**config.mk**
```make
export PLATFORM = asap7
export DESIGN_NAME = pointwise_mac_1x1
export DESIGN_NICKNAME = d
export VERILOG_FILES = /design/src/rtl/pointwise_mac_1x1.sv
export SDC_FILE = /design/constraint.sdc
export NUM_CORES = 2
export LEC_CHECK = 0
export ABC_CLOCK_PERIOD_IN_PS = 1460
export BUFFER_PORTS_ARGS = -buffer_cell BUFx2_ASAP7_75t_R
export CAP_MARGIN = 20
export CELL_PAD_IN_SITES_DETAIL_PLACEMENT = 0
export CELL_PAD_IN_SITES_GLOBAL_PLACEMENT = 2
export CORE_ASPECT_RATIO = 1.25
export CORE_MARGIN = 2
export CORE_UTILIZATION = 30
export CORNER = BC
export CTS_CLUSTER_DIAMETER = 40
export DETAILED_ROUTE_END_ITERATION = 10
export GPL_TIMING_DRIVEN = 0
export PLACE_DENSITY = 0.68
export REMOVE_ABC_BUFFERS = 1
export SLEW_MARGIN = 20
export SYNTH_ARGS = -nofsm -noshare
export SYNTH_HDL_FRONTEND = slang
export SYNTH_SLANG_ARGS = --single-unit
```
**constraint.sdc**
```tcl
# times in ps, capacitances in fF
create_clock -name clk -period 1460 [get_ports clk]
set_input_delay 292 -clock clk [delete_from_list [all_inputs] [get_ports clk]]
set_output_delay 292 -clock clk [all_outputs]
set_load 1 [all_outputs]
```
**src/rtl/pointwise_mac_1x1.sv**
```systemverilog
// 1x1 pointwise convolution MAC: per-channel weight multiply, channel accumulate,
// bias add, floor rescale, saturation and optional ReLU, with frame tracking.
module pointwise_mac_1x1 #(
    parameter int DATA_WIDHT = 32,
    parameter int FRAC_BITS  = 16,
    parameter int CHANNELS   = 3,
    parameter int OUT_PIXELS = 22500,
    parameter int RELU_EN    = 1
) (
    input  logic                  clk,
    input  logic                  rst,
    input  logic                  Cfg_We,
    input  logic [7:0]            Cfg_Addr,
    input  logic [DATA_WIDHT-1:0] Cfg_Data,
    input  logic [DATA_WIDHT-1:0] Data_In,
    input  logic                  Valid_In,
    output logic [DATA_WIDHT-1:0] Data_Out,
    output logic                  Valid_Out,
    output logic                  Frame_Done,
    output logic                  Cfg_Err
);

    localparam int PW    = 2 * DATA_WIDHT;
    localparam int AW    = PW + 8;
    localparam int SW    = AW + 1;
    localparam int PIX_W = (OUT_PIXELS > 1) ? $clog2(OUT_PIXELS) : 1;

    localparam logic [7:0]            LAST_CH  = 8'(CHANNELS - 1);
    localparam logic [PIX_W-1:0]      LAST_PIX = PIX_W'(OUT_PIXELS - 1);
    localparam logic signed [SW-1:0]  SAT_MAX  = {{(SW-DATA_WIDHT+1){1'b0}}, {(DATA_WIDHT-1){1'b1}}};
    localparam logic signed [SW-1:0]  SAT_MIN  = {{(SW-DATA_WIDHT+1){1'b1}}, {(DATA_WIDHT-1){1'b0}}};
    localparam logic [DATA_WIDHT-1:0] OUT_MAX  = {1'b0, {(DATA_WIDHT-1){1'b1}}};
    localparam logic [DATA_WIDHT-1:0] OUT_MIN  = {1'b1, {(DATA_WIDHT-1){1'b0}}};

    logic [DATA_WIDHT-1:0] w_q [CHANNELS];
    logic [DATA_WIDHT-1:0] bias_q;
    logic [7:0]            ch_q;
    logic                  cfg_err_q;

    logic                  p1_vld_q, p1_first_q, p1_last_q;
    logic signed [PW-1:0]  prod_q;
    logic signed [AW-1:0]  acc_q;
    logic                  acc_done_q;
    logic signed [SW-1:0]  sh_q;
    logic                  sh_vld_q;

    logic [DATA_WIDHT-1:0] dout_q;
    logic                  vout_q, frame_q;
    logic [PIX_W-1:0]      pix_q;

    logic [DATA_WIDHT-1:0] w_sel;
    logic signed [PW-1:0]  din_x, w_x, prod_d;
    logic signed [AW-1:0]  prod_x, acc_d;
    logic signed [SW-1:0]  bias_sh, sum_d, sh_d;
    logic [DATA_WIDHT-1:0] dout_d;
    logic                  cfg_busy;

    always_comb begin
        w_sel = '0;
        for (int i = 0; i < CHANNELS; i++) begin
            if (ch_q == 8'(i)) w_sel = w_q[i];
        end
    end

    assign din_x   = {{DATA_WIDHT{Data_In[DATA_WIDHT-1]}}, Data_In};
    assign w_x     = {{DATA_WIDHT{w_sel[DATA_WIDHT-1]}}, w_sel};
    assign prod_d  = din_x * w_x;
    assign prod_x  = {{8{prod_q[PW-1]}}, prod_q};
    assign acc_d   = p1_first_q ? prod_x : acc_q + prod_x;
    assign bias_sh = {{(SW-DATA_WIDHT){bias_q[DATA_WIDHT-1]}}, bias_q} <<< FRAC_BITS;
    assign sum_d   = {acc_q[AW-1], acc_q} + bias_sh;
    assign sh_d    = sum_d >>> FRAC_BITS;

    always_comb begin
        if (sh_q > SAT_MAX)      dout_d = OUT_MAX;
        else if (sh_q < SAT_MIN) dout_d = OUT_MIN;
        else                     dout_d = sh_q[DATA_WIDHT-1:0];
        if (RELU_EN != 0 && sh_q[SW-1]) dout_d = '0;
    end

    // A sample arriving this cycle counts as in flight: a write now could split a pixel.
    assign cfg_busy = (ch_q != 8'd0) | Valid_In | p1_vld_q | acc_done_q | sh_vld_q;

    always_ff @(posedge clk) begin
        if (!rst) begin
            for (int i = 0; i < CHANNELS; i++) w_q[i] <= '0;
            bias_q     <= '0;
            ch_q       <= '0;
            cfg_err_q  <= 1'b0;
            p1_vld_q   <= 1'b0;
            p1_first_q <= 1'b0;
            p1_last_q  <= 1'b0;
            prod_q     <= '0;
            acc_q      <= '0;
            acc_done_q <= 1'b0;
            sh_q       <= '0;
            sh_vld_q   <= 1'b0;
            dout_q     <= '0;
            vout_q     <= 1'b0;
            frame_q    <= 1'b0;
            pix_q      <= '0;
        end else begin
            if (Cfg_We) begin
                if (cfg_busy) begin
                    cfg_err_q <= 1'b1;
                end else if (Cfg_Addr == 8'(CHANNELS)) begin
                    bias_q <= Cfg_Data;
                end else begin
                    for (int i = 0; i < CHANNELS; i++) begin
                        if (Cfg_Addr == 8'(i)) w_q[i] <= Cfg_Data;
                    end
                end
            end

            p1_vld_q <= Valid_In;
            if (Valid_In) begin
                ch_q       <= (ch_q == LAST_CH) ? 8'd0 : ch_q + 8'd1;
                prod_q     <= prod_d;
                p1_first_q <= (ch_q == 8'd0);
                p1_last_q  <= (ch_q == LAST_CH);
            end

            if (p1_vld_q) acc_q <= acc_d;
            acc_done_q <= p1_vld_q & p1_last_q;

            if (acc_done_q) sh_q <= sh_d;
            sh_vld_q <= acc_done_q;

            vout_q  <= sh_vld_q;
            frame_q <= sh_vld_q && (pix_q == LAST_PIX);
            if (sh_vld_q) begin
                dout_q <= dout_d;
                pix_q  <= (pix_q == LAST_PIX) ? '0 : pix_q + PIX_W'(1);
            end
        end
    end

    assign Data_Out   = dout_q;
    assign Valid_Out  = vout_q;
    assign Frame_Done = frame_q;
    assign Cfg_Err    = cfg_err_q;

endmodule

```
==> flow_summary.yaml <==
sta:
  period_needed_ps: 1279
  fin_crit_sh_pct: 87.6
  finalMaxSlewViolations: 0
  clock.fmax_mhz: 782
  worst_slack_ps: 181
  finalSetupViolations: 0
  hold_viol: 0
  fin_setup_tns_ps: 0
  skew_ps: 9.73
  worst_pin_slew_ps: 257
  slew_headroom_pct: 19.6
  rsz0062_at_grt: "false"
pwr:
  p_per_area_nw_per_um2: 3140
  p_leak_nw: 736
  p_total_mw: 2.92
  ir_drop_v: 0.00127
cts:
  worstSkewPairLatency_ps: 69
  cts.path.max_buffers: 3
  cts_setup_buffers: 0
  numClockSinks: 383
  cts_resized: 0
  hold_buffers: 0
  cts-htree-levels: 1
  clkTransAtPathRegs_ps: 19
  tritoncts: "done"
  clock-root-buffer: "BUFx16f"
  numCtsBuffers: 20
route:
  vias: 64100
  first_pass_iters: 4
  drtIter0Drc: 1449
  wl_mm: 23.0
  avgRoutedWirePerCell_microns: 2.67
  ant_nets: 0
  m4_length_mm: 1.23
  routed_via_density: 7.47
  wl_m2_mm: 8.86
  drcViolationCount: 0
  routed-wl-m3_mm: 12.5
setup_path:
  critical_path_class: "reg -> reg"
  critPathCaptureType: "register"
  cp-start-kind: "register"
  reg2reg_depth: 32
  critPathMostFrequentCell: "INVx1"
  crit_path_top_delay_cell: "DFFHQNx1"
  required_ps: 1510
  cpPeakStageDelay_ps: 120
  cp.arrival_ps: 1329
  critPathMaxFanout: 39
flow_run:
  drv_cap: 0
logic_synthesis:
  yosysMostFrequentCell: "INVx1"
  netlist_instances: 8376
  async_flop_share_pct: 0
  synth_seq_cells: 383
  yosysSeqAreaShare_pct: 12.1
  synth_area_per_cell_sq_um: 0.110
  yosysTopAreaCell: "FAx1"
  synthesis.area_sq_um: 924
  netlist_top_cells_area: "FAx1 (21%), DFFHQNx1 (12%), INVx1 (8.8%)"
  synth_common_cells: "INVx1 (1867), FAx1 (933), AND2x2 (913)"
  synth_top_area_share_pct: 20.6
  ys_warn_count: 1
  yosys.cell_types.count: 54
  ys.flop_type: "DFFHQNx1"
die:
  io_pins: 111
  fp.dieW_microns: 53.6
  start_util_pct: 30.1
  dieArea_sq_um: 3540
  fp.dieH_microns: 66.0
  rows: 229
  core_area_sq_um: 3070
placement:
  portBuffers: 109
  pre_cts_ws_ps: 174
  globalplace.congestion: 0.566
  dp_hpwl_mm: 17.9
global_route:
  grt.overflow.total: 0
  grt_max_degree: 96
  grt_pass1_wl_mm: 35.0
  grt_pass1_vias: 61700
  grt_usage_pct: 7.69
layout:
  area.growth.synth_to_final_pct: 0.674
  final_nets: 9005
  drive_above_1_share_pct: 34.1
  fillers: 14800
  n_antenna_cell: 0
worst_hold_path:
  whs_path_depth: 2
  hold_path.class: "reg -> reg"
status:
  status: "finished clean"
-- final cells by class --
class                      instances  area (sq um)  area share, %
multi-input combinational       5578           690           74.2
clock buffer                      27          10.2           1.09
inverter                        1869          81.9           8.81
tap                              573          16.7           1.80
sequential                       383           112           12.0
tie                                1        0.0437        0.00470
timing repair buffer             143          18.2           1.96
clock inverter                     9          1.39          0.149
-- flip-flops by register name (all words and copies together) (netlist names), 8 cells and up --
| name | cells |
|---|---|
| ch_q | 8 |
| acc_q | 72 |
| sh_q | 57 |
| pix_q | 15 |
| prod_q | 64 |
| bias_q | 32 |
| w_q | 96 |
| Data_Out | 31 |
-- layer usage --
metal  global-route usage [%]  up-vias  share of wire [%]
M1                          -    23100                  -
M4                      0.750      172                5.3
M7                          0        -                  0
M6                          0        0              0.013
M3                       17.8     2452                 55
M2                       17.3    38400                 39
M5                      0.768        4                1.4
-- per-stage QoR --
| stage | utilization [%] | hold slack, ps | instances | cell area, sq um |
|---|---|---|---|---|
| CTS | 30.3 | 44.6 | 8579 | 929 |
| global route | 30.3 | 45.6 | 8583 | 930 |
| finish | 30.3 | 42.4 | 8583 | 930 |
| floorplan | - | 42.0 | 7831 | 883 |
| global placement | 29.6 | 43.8 | 8513 | 908 |
| detailed placement | 29.9 | 44.1 | 8543 | 917 |
-- where the power goes --
part	internal (mW)	switching (mW)
registers	0.457	0.103
clock network	0.214	0.157
logic	0.930	1.06
-- path summary, 6_finish.rpt --
| kind | from | end | slack, ps |
|---|---|---|---|
| setup / recovery | ch_q[0]$_SDFFE_PN0P_ | prod_q[60]$_SDFFE_PN0P_ | 181 |
| hold / removal | p1_last_q$_SDFFE_PN0P_ | acc_done_q$_SDFF_PN0_ | 42 |
| hold reg to reg | p1_last_q$_SDFFE_PN0P_ | acc_done_q$_SDFF_PN0_ | 42 |
| setup reg to reg | ch_q[0]$_SDFFE_PN0P_ | prod_q[60]$_SDFFE_PN0P_ | 181 |
-- cells by family (layout without fill, tap and decap cells) --
logic type | count (synthesis) | count (layout) | share of synthesized area [%]
AO/OA/AOI/OAI | 1278 | 1278 | 15.0
XOR/XNOR | 698 | 698 | 12.1
adder cells (fa/ha/maj) | 1220 | 1220 | 24.7
buffers and inverters | 2414 | 2048 | 13.2
flip-flops | 383 | 383 | 12.1
other | 1 | 1 | 0.00473
AND/OR/NAND/NOR | 2382 | 2382 | 22.9
-- critical path, delay by kind of cell (launching register included) --
family,cells,cell delay (ps)
adder cells (fa/ha/maj),4,290
flip-flops,1,120
XOR/XNOR,7,202
buffers and inverters,7,262
AND/OR/NAND/NOR,7,212
AO/OA/AOI/OAI,7,133
-- cells in the final DEF (no fill, tap or decap), drive strengths merged, types with 31 or more instances in the layout --
cell	instances
AND2	915
AND3	535
AND4	38
AO21	455
AO22	33
AO32	70
AOI21	69
AOI22	32
BUF	170
DFFHQN	383
FA	933
INV	1876
MAJ	287
NAND2	419
NOR2	164
OA21	221
OA211	231
OA22	31
OAI21	76
OR2	137
OR3	102
OR4	32
XNOR2	453
XOR2	245
Note: power is estimated with default switching activity, not from simulation.
